`src/rtl/systolic_skew_buffer.sv`:
```
// Per-lane delay line that skews (lane k delayed k) or deskews (lane k delayed LANES-1-k)
// vectors entering or leaving the PE grid, with a stall input and a tile-drain FSM.
module systolic_skew_buffer #(
   parameter int LANES = 9,
   parameter int DW    = 9,
   parameter int MODE  = 0
) (
   input  logic                  in_clk,
   input  logic                  in_rst,
   input  logic                  in_valid,
   output logic                  in_ready,
   input  logic                  in_last,
   input  logic [LANES*DW-1:0]   in_data,
   input  logic                  out_ready,
   output logic [LANES-1:0]      out_valid,
   output logic [LANES*DW-1:0]   out_data,
   output logic                  out_last,
   output logic                  busy
);

   localparam int MAXD = LANES - 1;
   localparam int CW   = $clog2(LANES) + 1;
   localparam logic [CW-1:0] CNT_END = CW'((LANES >= 2) ? LANES - 2 : 0);

   localparam logic [1:0] IDLE  = 2'd0;
   localparam logic [1:0] RUN   = 2'd1;
   localparam logic [1:0] DRAIN = 2'd2;

   logic          advance;
   logic          accept;
   logic [1:0]    state;
   logic [CW-1:0] cnt;
   logic [LANES-1:0] lane_busy;

   assign advance  = out_ready;
   assign in_ready = out_ready && (state != DRAIN);
   assign accept   = in_valid && in_ready;

   for (genvar k = 0; k < LANES; k++) begin : g_lane
      localparam int D = (MODE == 0) ? k : LANES - 1 - k;

      logic [DW-1:0] head_data;
      assign head_data = accept ? in_data[k*DW +: DW] : '0;

      if (D == 0) begin : g_comb
         assign out_valid[k]          = accept;
         assign out_data[k*DW +: DW]  = head_data;
         assign lane_busy[k]          = 1'b0;
      end else begin : g_chain
         logic [D-1:0]  v_q;
         logic [DW-1:0] d_q [D];

         // NOTE: data stages are cleared on reset as well as the valids, because out_data
         // must read zero for every lane whose valid is low, including straight after reset.
         always_ff @(posedge in_clk) begin
            if (in_rst) begin
               v_q <= '0;
               for (int i = 0; i < D; i++) d_q[i] <= '0;
            end else if (advance) begin
               v_q[0] <= accept;
               d_q[0] <= head_data;
               for (int i = 1; i < D; i++) begin
                  v_q[i] <= v_q[i-1];
                  d_q[i] <= d_q[i-1];
               end
            end
         end

         assign out_valid[k]         = v_q[D-1];
         assign out_data[k*DW +: DW] = d_q[D-1];
         assign lane_busy[k]         = |v_q;
      end
   end

   // The last-tag travels alongside the longest lane so it surfaces with the tile's final element.
   if (MAXD == 0) begin : g_tag_comb
      assign out_last = accept && in_last;
   end else begin : g_tag_chain
      logic [MAXD-1:0] tag_q;

      always_ff @(posedge in_clk) begin
         if (in_rst) begin
            tag_q <= '0;
         end else if (advance) begin
            tag_q[0] <= accept && in_last;
            for (int i = 1; i < MAXD; i++) tag_q[i] <= tag_q[i-1];
         end
      end

      assign out_last = tag_q[MAXD-1];
   end

   always_ff @(posedge in_clk) begin
      if (in_rst) begin
         state <= IDLE;
         cnt   <= '0;
      end else if (advance) begin
         case (state)
            IDLE, RUN: begin
               if (accept) begin
                  if (in_last) begin
                     state <= (LANES > 1) ? DRAIN : IDLE;
                     cnt   <= '0;
                  end else begin
                     state <= RUN;
                  end
               end
            end
            DRAIN: begin
               cnt <= cnt + 1'b1;
               if (cnt == CNT_END) state <= IDLE;
            end
            default: state <= IDLE;
         endcase
      end
   end

   assign busy = (state != IDLE) || (|lane_busy);

endmodule

```
`config.mk`:
```
export PLATFORM = ihp-sg13g2
export DESIGN_NAME = systolic_skew_buffer
export DESIGN_NICKNAME = d
export VERILOG_FILES = /design/src/rtl/systolic_skew_buffer.sv
export SDC_FILE = /design/constraint.sdc
export NUM_CORES = 1
export LEC_CHECK = 0
export ABC_AREA = 1
export BUFFER_PORTS_ARGS = -buffer_cell sg13g2_buf_2
export CAP_MARGIN = 25
export CORE_UTILIZATION = 55
export DETAILED_ROUTE_END_ITERATION = 7
export GPL_TIMING_DRIVEN = 0
export MAX_ROUTING_LAYER = Metal4
export PLACE_DENSITY = 0.79
export SLEW_MARGIN = 10
export SYNTH_ARGS = -nofsm -noshare
export SYNTH_HDL_FRONTEND = slang
export SYNTH_SLANG_ARGS = --single-unit
```
`constraint.sdc`:
```
create_clock -name in_clk -period 1.1 [get_ports in_clk]
set_clock_uncertainty 0.05 [all_clocks]
set_input_delay 0.11 -clock in_clk [delete_from_list [all_inputs] [get_ports in_clk]]
set_output_delay 0.11 -clock in_clk [all_outputs]
set_load 0.02 [all_outputs]
```
==> summary.txt, run 1 <==
Outcome
  – Status: complete, but fails checks
  – Failing checks: negative setup slack

Clock network
  – Root Driver: buf_8
  – CTS max path bufs: 3
  – Clock-pin slew on the worst setup and hold paths: approximately 30 ps
  – CTS tree: done
  – CTS sink cnt: roughly 350
  – Num CTS Buffers: 53
  – CTS H-tree lvls: 3
  – Clk Latency, worst-skew pair: 320 ps

Worst setup path
  – Setup CP Type: flop to output pin
  – Startpoint types: flop
  – Worst R2R End: g_lane[2].g_chain.d_q[0][5]$_SDFFCE_PN0P_
  – CP peak stage delay: 200 ps
  – Register-to-register setup slack: -140 ps
  – Crit path capture type: output pin
  – Worst path cell trace: inv_4 -> nand2_2 -> inv_4 -> buf_1 -> buf_8 -> nor3_2 -> buf_2 -> buf_8
  – CP Max Fanout: 3
  – WP buf/inv: 6
  – Cell family with most CP delay: buffers and inverters
  – CP required: 940 ps
  – R2R depth: 13
  – Reg-to-Reg Start: state[0]$_SDFFE_PP0P_
  – Arr. time, crit path: around 1100 ps
  – Worst Setup SP: state[0]$_SDFFE_PP0P_
  – Slowest-stage cell, CP: dfrbpq_2

Placed design
  – IO buf count: 176
  – Hpwl dp: a little over 40000 µm
  – GPL Wtd Cong: 0.709

Route
  – Drt wl/cell: about 25 µm
  – Drt total wl: between 50000 and 60000 µm
  – Vias per cell: 5.19
  – DR iter-0 viols: 670
  – TritonRoute pass-1 iters: 4
  – Antenna Nets Post-Route: 0
  – # DRC: 0
  – DR vias: between 10000 and 15000

Global routing
  – Total gr overflow: 0
  – Vias in the first global route: between 10000 and 15000
  – First-pass GRT wire length: 83800 µm
  – All-Layer GR Usage: around 15%
  – Largest net degree at the start of global routing: 9
  – Initial antenna violation count: 0

Synthesis
  – Count leader, synth: dfrbpq_1
  – Top cells by instance count after synthesis: dfrbpq_1, o21ai_1, nand2_1
  – Mapped Area: roughly 26000 µm²
  – Cells after Synth: 1428
  – Most area-consuming cells after synthesis: dfrbpq_1, o21ai_1, nand2_1
  – Post-synthesis average cell area: roughly 18 µm²
  – Top cell type's share of synthesized area: approximately two thirds
  – Synth Warn #: 2
  – Most common flop cell mapped by yosys: dfrbpq_1
  – Netlist cell types: 23
  – FF+latch count, synth: ~350
  – Seq/Total Area, Yosys: roughly 66%
  – Cell taking the most area after synthesis: dfrbpq_1

Timing
  – Worst slew pin tran: 281 ps
  – Setup TNS: -8170 ps
  – Final hold vios: 0
  – Period utilization: 114%
  – Post-layout min period: 1260 ps
  – Slew headroom: roughly 89%
  – Hold Slack: about 33 ps
  – Final Max Slew Viols: 0
  – Pins over their fanout limit: 0
  – Fmax achieved: just under 800 MHz
  – Crit path setup slack, layout: -159 ps
  – Unrepaired setup endpoints after global routing: yes
  – Final setup violating endpoints: 79

Floorplanning
  – Starting density of the core: 55.6%
  – Die X: 252 µm
  – Site Rows: 57
  – Core Region: approximately 47000 µm²
  – Tapcell Cnt: 0
  – Die area: 63600 µm²
  – Io pins: 179
  – Die Span Y: approximately 250 µm

Hold path
  – Endpoint, Worst Hold: g_lane[6].g_chain.d_q[4][8]$_SDFFCE_PN0P_
  – Min-delay worst type: input pin to flop
  – Hold Crit Start: out_ready
  – Hold Path Depth: 4

Cells and area
  – Fillers: between 1500 and 2000
  – Antenna Cells: 0
  – Fin util: about three quarters
  – Final nets: around 2300
  – Share of layout cells above drive strength 1: 19.0%
  – Area Overhead vs Synth: 35.7%

Power and ir drop
  – Total power: about 0.029 W
  – Pwr Density: ~840 nW/µm²
  – Leak: 1010 nW
  – Peak VDD IR: about 24000 µV

Job
  – Max cap viols: 0
logic make-up (layout without fill, tap and decap cells):
group,Yosys count,after routing,synth area share (%)
buf+inv,339,748,9.59
flops,347,347,65.6
simple gates,392,392,12.6
compound gates,349,349,12.2
other cells,1,347,0.0280
sequential cells by signal, indices dropped and copies added (netlist names):
register / flops
g_tag_chain.tag_q: 8
state: 2
g_lane.g_chain.d_q: 324
cnt: 5
g_lane.g_chain.v_q: 8
timing repair:
item                                    in CTS  in global routing
setup buffers                               18                  4
endpoints found under the hold margin       77                  0
gates resized for setup                     80                 31
hold buffers                                74                  0
pin swaps                                    6                  4
endpoints found under the setup margin     341                234
cloned                                       0                  0
final cells by class:
class | count | area, µm² | area share (%)
Multi-Input combinational cell | 741 | 6490 | 18.4
Sequential cell | 347 | 17000 | 48.3
Buffer | 132 | 1340 | 3.81
Timing Repair Buffer | 352 | 4250 | 12.1
Tie cell | 347 | 2520 | 7.16
Clock buffer | 58 | 2430 | 6.92
Inverter | 206 | 1140 | 3.24
worst register-to-register path: cells and delay by family (launching register included):
family                 cells  stage delay, ps
buffers and inverters      7             500
and+or+nand+nor            5             300
DFF                        1             200
AOI/OAI and AO/OA          1              50
metal layers:
layer | GRT usage [%] | share of wire [%] | wire length [µm]
Metal2 | 29.2 | 55 | 30000
Metal5 | - | 0 | 0
Metal3 | 16.6 | 41 | 22700
Metal4 | 0.291 | 4.0 | 2200
per-stage QoR:
| stage | instances | cell area, µm² | setup slack, ps |
|---|---|---|---|
| 6_report | 2183 | 35200 | -159 |
| 3_5_place_dp | 2034 | 30600 | -1470 |
| 5_1_grt | 2183 | 35200 | -241 |
| 4_1_cts | 2182 | 35000 | -135 |
| 3_3_place_gp | 1950 | 30000 | -109 |
| 2_1_floorplan | 1774 | 28400 | 1.71 |
power breakdown:
| group | total (W) | switching [W] | internal [W] |
|---|---|---|---|
| sequential | 0.0174 | 0.0000474 | 0.0173 |
| combinational | 0.00141 | 0.000815 | 0.000596 |
| clock | 0.0107 | 0.00362 | 0.00703 |
| total | 0.0294 | 0.00448 | 0.0250 |
placed cells by master, fill, tap and decap left out:
cell type      instances
nand3b_1               1
dlygate4sd3_1         74
a21oi_1                6
dfrbpq_1             345
nor2b_2                2
o21ai_1              342
inv_4                  3
nand2_2               64
inv_2                  1
a21oi_2                1
buf_16                67
buf_4                 15
buf_1                133
nor4_2                 2
nand2_1              214
nor2b_1                8
nor2_2                 4
nor3_2                 1
tiehi                347
nor2_1                11
and2_1                 1
nand4_1                1
inv_1                202
buf_8                 21
buf_2                232
dfrbpq_2               2
nand3_1               83
worst max-delay path by stage:
| stage | endpoint | slack, ps | cells after the start |
|---|---|---|---|
| 6_report | out_valid[0] | -160 | 8 |
| 4_1_cts | g_lane[5].g_chain.d_q[0][3]$_SDFFCE_PN0P_ | -130 | 13 |
| 5_1_grt | out_valid[0] | -240 | 8 |
| 2_1_floorplan | g_lane[3].g_chain.d_q[0][8]$_SDFFCE_PN0P_ | 2 | 11 |
| 3_3_place_gp | g_lane[5].g_chain.d_q[0][0]$_SDFFCE_PN0P_ | -110 | 10 |
| 3_5_place_dp | g_lane[3].g_chain.d_q[0][1]$_SDFFCE_PN0P_ | -1470 | 14 |
No activity file was read; power rests on OpenSTA's default activity.
==> run 2: changes to the inputs <==
Settings changed: ABC_CLOCK_PERIOD_IN_PS set to 1600.
Clock period 1.1 ns to 1.6 ns, I/O delays scaled along.
==> summary.txt, run 2 (synthesis results as in run 1) <==
Power and ir drop
  – Switching part of the total: approximately 15%
  – Pwr Density: just under 600 nW/µm²
  – Internal Power: between 0.015 and 0.02 W
  – Peak VDD IR: 19400 µV
  – Total power: just over 0.02 W
  – Reg power frac: 59.4%
  – Leak: between 1000 and 1500 nW
  – Clk pwr share: a little over a third
  – Gate power share: roughly 4.3%
  – Switching pwr: slightly above 0.003 W

Worst setup path
  – WP buf/inv: 8
  – Crit path capture type: flop
  – CP Max Fanout: 8
  – CP required: between 1500 and 2000 ps
  – CP peak stage delay: approximately 200 ps
  – Slowest-stage cell, CP: dfrbpq_2
  – Cell family with most CP delay: buffers and inverters
  – Startpoint types: flop
  – Worst path cell trace: inv_4 -> nand2_2 -> inv_4 -> nor2_2 -> nand2_2 -> buf_8 -> buf_2 -> nor2_2 -> buf_8 -> buf_8 -> buf_16 -> buf_2 -> nand2_2 -> o21ai_1
  – Setup CP Type: flop to flop
  – Arr. time, crit path: 1630 ps

Cells and area
  – Area Overhead vs Synth: 32.5%
  – Max reg flops: roughly 320
  – Commonest cells after routing, fill and taps aside: tiehi, dfrbpq_1, o21ai_1
  – Final nets: between 2000 and 2500
  – Layout Cells excl Fill: between 2000 and 2500
  – Fillers: 1911
  – Fin util: between 70% and 80%
  – Regs by FF count: g_lane.g_chain.d_q (324), g_lane.g_chain.v_q (8), g_tag_chain.tag_q (8)
  – Share of layout cells above drive strength 1: between 10% and 20%
  – Biggest register: g_lane.g_chain.d_q
  – Most common cell after layout, fill and taps aside: tiehi
  – Antenna Cells: 0

Clock network
  – CTS max path bufs: 3
  – CTS H-tree lvls: 3
  – CTS tree: done
  – CTS sink cnt: roughly 350
  – Clk Latency, worst-skew pair: 320 ps
  – Root Driver: buf_8
  – Num CTS Buffers: 53
  – Clock-pin slew on the worst setup and hold paths: around 30 ps

Route
  – Metal3 WL: ~22000 µm
  – Drt total wl: 53500 µm
  – Antenna Nets Post-Route: 0
  – # DRC: 0
  – TritonRoute pass-1 iters: 4
  – Metal4 WL: between 1500 and 2000 µm
  – Wl on Metal2: 29600 µm
  – DR iter-0 viols: 642
  – Vias per cell: about 5.1
  – Drt wl/cell: ~25 µm
  – DR vias: ~11000

Hold path
  – Min-delay worst type: input pin to flop

Global routing
  – Initial antenna violation count: 0
  – Total gr overflow: 0
  – All-Layer GR Usage: 15.2%
  – Vias in the first global route: between 10000 and 15000
  – First-pass GRT wire length: around 83000 µm
  – Largest net degree at the start of global routing: 9

Floorplanning
  – Site Rows: 57
  – Tapcell Cnt: 0
  – Die Span Y: roughly 250 µm
  – Die area: ~64000 µm²
  – Core Region: 46600 µm²
  – Io pins: approximately 180
  – Die X: roughly 250 µm
  – Starting density of the core: about 56%

Outcome
  – Status: finished, final reports clean

Timing
  – Period utilization: approximately 94%
  – Slew headroom: between 80% and 90%
  – Final setup violating endpoints: 0
  – Final hold vios: 0
  – Pins over their fanout limit: 0
  – Worst slew pin tran: around 290 ps
  – Post-layout min period: between 1500 and 2000 ps
  – Fmax achieved: around 670 MHz
  – Setup TNS: 0 ps
  – Final Max Slew Viols: 0
  – Unrepaired setup endpoints after global routing: no

Placed design
  – Hpwl dp: 40000 µm
  – IO buf count: ~180
  – GPL Wtd Cong: 0.717
  – Placed cells: just over 2000

Job
  – Max cap viols: 0
==> run 2: final timing paths <==
check / startpoint / endpoint / slack (ps) / depth (start not counted)
worst max-delay path: state[0]$_SDFFE_PP0P_ / g_lane[2].g_chain.d_q[0][2]$_SDFFCE_PN0P_ / 100 / 14
worst min-delay path: in_rst / cnt[2]$_SDFFE_PP0P_ / 60 / 4
worst max register to register: state[0]$_SDFFE_PP0P_ / g_lane[2].g_chain.d_q[0][2]$_SDFFCE_PN0P_ / 100 / 14
worst min register to register: g_lane[3].g_chain.d_q[0][21]$_SDFFCE_PN0P_ / g_lane[3].g_chain.d_q[0][21]$_SDFFCE_PN0P_ / 240 / 2
==> run 2: per-stage QoR <==
stage | worst slack [ps] | hold WS [ps] | cell area [µm²]
2_1_floorplan | 495 | 203 | 28400
3_3_place_gp | 399 | 227 | 30000
3_5_place_dp | -1060 | 231 | 30600
4_1_cts | 3.39 | 24.4 | 34300
5_1_grt | 4.65 | 18.6 | 34400
6_report | 99.4 | 56.8 | 34400
==> run 2: cell type report <==
cell class              count  area, µm²  area share (%)
clock buffers              58       2430            7.09
multi-input cells         741       6430            18.7
inverters                 206       1140            3.32
flip-flops and latches    347      17000            49.5
plain buffers             133       1350            3.92
tie cells                 347       2520            7.33
repair buffers            336       3490            10.2
==> run 2: per-layer routing <==
layer / global-route usage (%) / vias to the layer above / part of all wire [%]
Metal5: - / - / 0
Metal4: 0.176 / 0 / 3.3
Metal3: 16.1 / 258 / 41
Metal2: 29.1 / 4946 / 55
Metal1: - / 5911 / -
==> run 2: power by group through the flow <==
stage / logic (W) / registers (W) / clock network (W)
after global routing: 0.000949 / 0.0119 / 0.00763
after detailed placement: 0.000720 / 0.0120 / 0
after floorplan: 0.000407 / 0.0120 / 0
after global placement: 0.000637 / 0.0120 / 0
final: 0.000863 / 0.0119 / 0.00730
after CTS: 0.000838 / 0.0119 / 0.00734
==> run 2: worst min-delay path: stages <==
cell     delay [ps]
buf_4            90
nor2_1           60
nand2_1          50
a21oi_1          30
==> run 2: what timing repair did <==
item | CTS | global route
pin swaps | 0 | 1
endpoints found under the setup margin | 182 | 48
hold endpoints to repair | 74 | 0
gates resized for setup | 14 | 4
setup buffers | 0 | 1
hold buffers | 75 | 0
==> run 3: changes to the inputs <==
Settings changed: RECOVER_POWER set to 100.
==> summary.txt, run 3 (synthesis results as in run 1) <==
Power and ir drop
  – Peak VDD IR: 12400 µV
  – Leak: roughly 1000 nW
  – Gate power share: 4.2%
  – Internal Power: around 0.017 W
  – Reg power frac: 59.5%
  – Total power: 0.0201 W
  – Clk pwr share: a little over a third
  – Pwr Density: 591 nW/µm²
  – Switching part of the total: about 15%
  – Switching pwr: 0.00303 W

Cells and area
  – Most common cell after layout, fill and taps aside: tiehi
  – Footprint of the multi-input gates: between 6000 and 7000 µm²
  – Max reg flops: 324
  – Area Overhead vs Synth: 31.1%
  – Share of layout cells above drive strength 1: about a tenth
  – Fillers: between 2000 and 2500
  – Final nets: ~2300
  – Sequential cell area: between 15000 and 20000 µm²
  – Biggest register: g_lane.g_chain.d_q
  – Antenna Cells: 0
  – Commonest cells after routing, fill and taps aside: tiehi, dfrbpq_1, o21ai_1
  – Regs by FF count: g_lane.g_chain.d_q (324), g_lane.g_chain.v_q (8), g_tag_chain.tag_q (8)

Worst setup path
  – Arr. time, crit path: roughly 1600 ps
  – R2R depth: 14
  – Slowest-stage cell, CP: buf_1
  – Reg-to-Reg Start: state[0]$_SDFFE_PP0P_
  – Worst R2R End: g_lane[5].g_chain.d_q[0][6]$_SDFFCE_PN0P_
  – Worst path cell trace: buf_8 -> buf_2 -> nor2_1 -> buf_2 -> buf_2 -> buf_1 -> buf_1 -> buf_2 -> buf_1 -> nand2_1 -> o21ai_1
  – Cell family with most CP delay: buffers and inverters
  – Critical Path Most Common Cell: buf_2
  – WP buf/inv: 8
  – CP required: between 1500 and 2000 ps
  – Register-to-register setup slack: 120 ps
  – CP Max Fanout: 8
  – Crit path capture type: flop
  – Startpoint types: input pin
  – Setup CP Type: input pin to flop
  – CP peak stage delay: approximately 210 ps

Route
  – Drt total wl: around 53000 µm
  – Vias per cell: ~5.1
  – Antenna Nets Post-Route: 0
  – DR vias: approximately 11000
  – DR iter-0 viols: 616
  – TritonRoute pass-1 iters: 5
  – Drt wl/cell: 24.6 µm
  – # DRC: 0

Clock network
  – CTS H-tree lvls: 3
  – Root Driver: buf_8
  – Clock-pin slew on the worst setup and hold paths: ~30 ps
  – Clk Latency, worst-skew pair: 320 ps
  – CTS max path bufs: 3
  – CTS tree: done
  – CTS sink cnt: roughly 350
  – Num CTS Buffers: 53

Outcome
  – Status: finished, final reports clean

Timing
  – Worst slew pin tran: 306 ps
  – Pins over their fanout limit: 0
  – Slew headroom: a little under 90%
  – Final setup violating endpoints: 0
  – Final hold vios: 0
  – Hold Slack: approximately 50 ps
  – Unrepaired setup endpoints after global routing: no
  – Post-layout min period: approximately 1500 ps
  – Fmax achieved: around 670 MHz
  – Period utilization: between 90% and 100%
  – Final Max Slew Viols: 0

Floorplanning
  – Starting density of the core: 55.6%
  – Io pins: ~180
  – Core Region: ~47000 µm²
  – Die area: 63600 µm²
  – Site Rows: 57
  – Die X: approximately 250 µm
  – Tapcell Cnt: 0
  – Die Span Y: ~250 µm

Placed design
  – GPL Wtd Cong: 0.717
  – Hpwl dp: roughly 40000 µm
  – IO buf count: ~180

Hold path
  – Hold Path Depth: 4
  – Hold Crit Start: in_rst
  – Endpoint, Worst Hold: cnt[2]$_SDFFE_PP0P_
  – Min-delay worst type: input pin to flop

Global routing
  – Initial antenna violation count: 0
  – Total gr overflow: 0
  – Vias in the first global route: ~12000
  – All-Layer GR Usage: 15.2%
  – First-pass GRT wire length: approximately 83000 µm
  – Largest net degree at the start of global routing: 9

Job
  – Max cap viols: 0
==> run 3: changes by cell type in the layout (fill, tap and decap cells not counted) <==
cell,previous run,this run
buf_2,221,97
buf_16,55,54
buf_4,8,6
buf_8,13,14
buf_1,155,281
nand2_2,62,31
nand2_1,216,247
==> run 3: worst max path at each step <==
stage / start / endpoint / slack, ps / cells after the start
after global routing: out_ready / g_lane[2].g_chain.d_q[0][7]$_SDFFCE_PN0P_ / 9 / 11
after detailed placement: out_ready / g_lane[5].g_chain.d_q[0][2]$_SDFFCE_PN0P_ / -1060 / 14
after CTS: state[0]$_SDFFE_PP0P_ / g_lane[3].g_chain.d_q[0][0]$_SDFFCE_PN0P_ / 3 / 14
after floorplan: state[0]$_SDFFE_PP0P_ / g_lane[3].g_chain.d_q[0][8]$_SDFFCE_PN0P_ / 490 / 11
final: out_ready / g_lane[3].g_chain.d_q[0][13]$_SDFFCE_PN0P_ / 100 / 11
after global placement: state[0]$_SDFFE_PP0P_ / g_lane[5].g_chain.d_q[0][0]$_SDFFCE_PN0P_ / 400 / 11
==> run 3: power by group through the flow <==
stage,Clock [W],Sequential (W),Combinational (W)
after CTS,0.00734,0.0119,0.000838
final,0.00731,0.0119,0.000835
after floorplan,0,0.0120,0.000407
after global placement,0,0.0120,0.000637
after global routing,0.00763,0.0119,0.000920
after detailed placement,0,0.0120,0.000720
==> run 3: routing by layer <==
metal   global-route usage (%)  up-vias  wire [µm]
Metal1                       -     5921          -
Metal2                    29.1     4974      29700
Metal3                    16.1      236      22100
Metal4                   0.176        0       1550
Metal5                       -        -          0
==> run 3: what timing repair did <==
action,CTS,global route
resized for setup,14,4
hold buffers,75,0
pin swaps,0,1
hold endpoints to repair,74,0
setup buffers,0,1
setup endpoints to repair,182,48
==> run 3: final cells by class <==
type	count	share of cell area, %
Sequential cell	347	50.0
Tie cell	347	7.41
Clock buffer	58	7.16
Timing Repair Buffer	336	9.77
Buffer	133	3.69
Inverter	206	3.35
Multi-Input combinational cell	741	18.6
==> run 3: through the flow <==
| step | std cells | TNS, ps | setup WS, ps | utilization, % | cell area [µm²] |
|---|---|---|---|---|---|
| finish | 2168 | 0 | 96.3 | 72.9 | 34000 |
| detailed placement | 2034 | -132600 | -1060 | 65.7 | 30600 |
| global route | 2168 | 0 | 9.03 | 72.9 | 34000 |
| CTS | 2167 | 0 | 3.39 | 73.6 | 34300 |
| global placement | 1950 | 0 | 399 | 64.4 | 30000 |
| floorplan | 1774 | 0 | 495 | - | 28400 |
==> run 3: worst min-delay path, delay by kind of cell <==
| family | cells | cell delay (ps) |
|---|---|---|
| compound gates | 1 | 30 |
| simple gates | 2 | 110 |
| buf+inv | 1 | 90 |
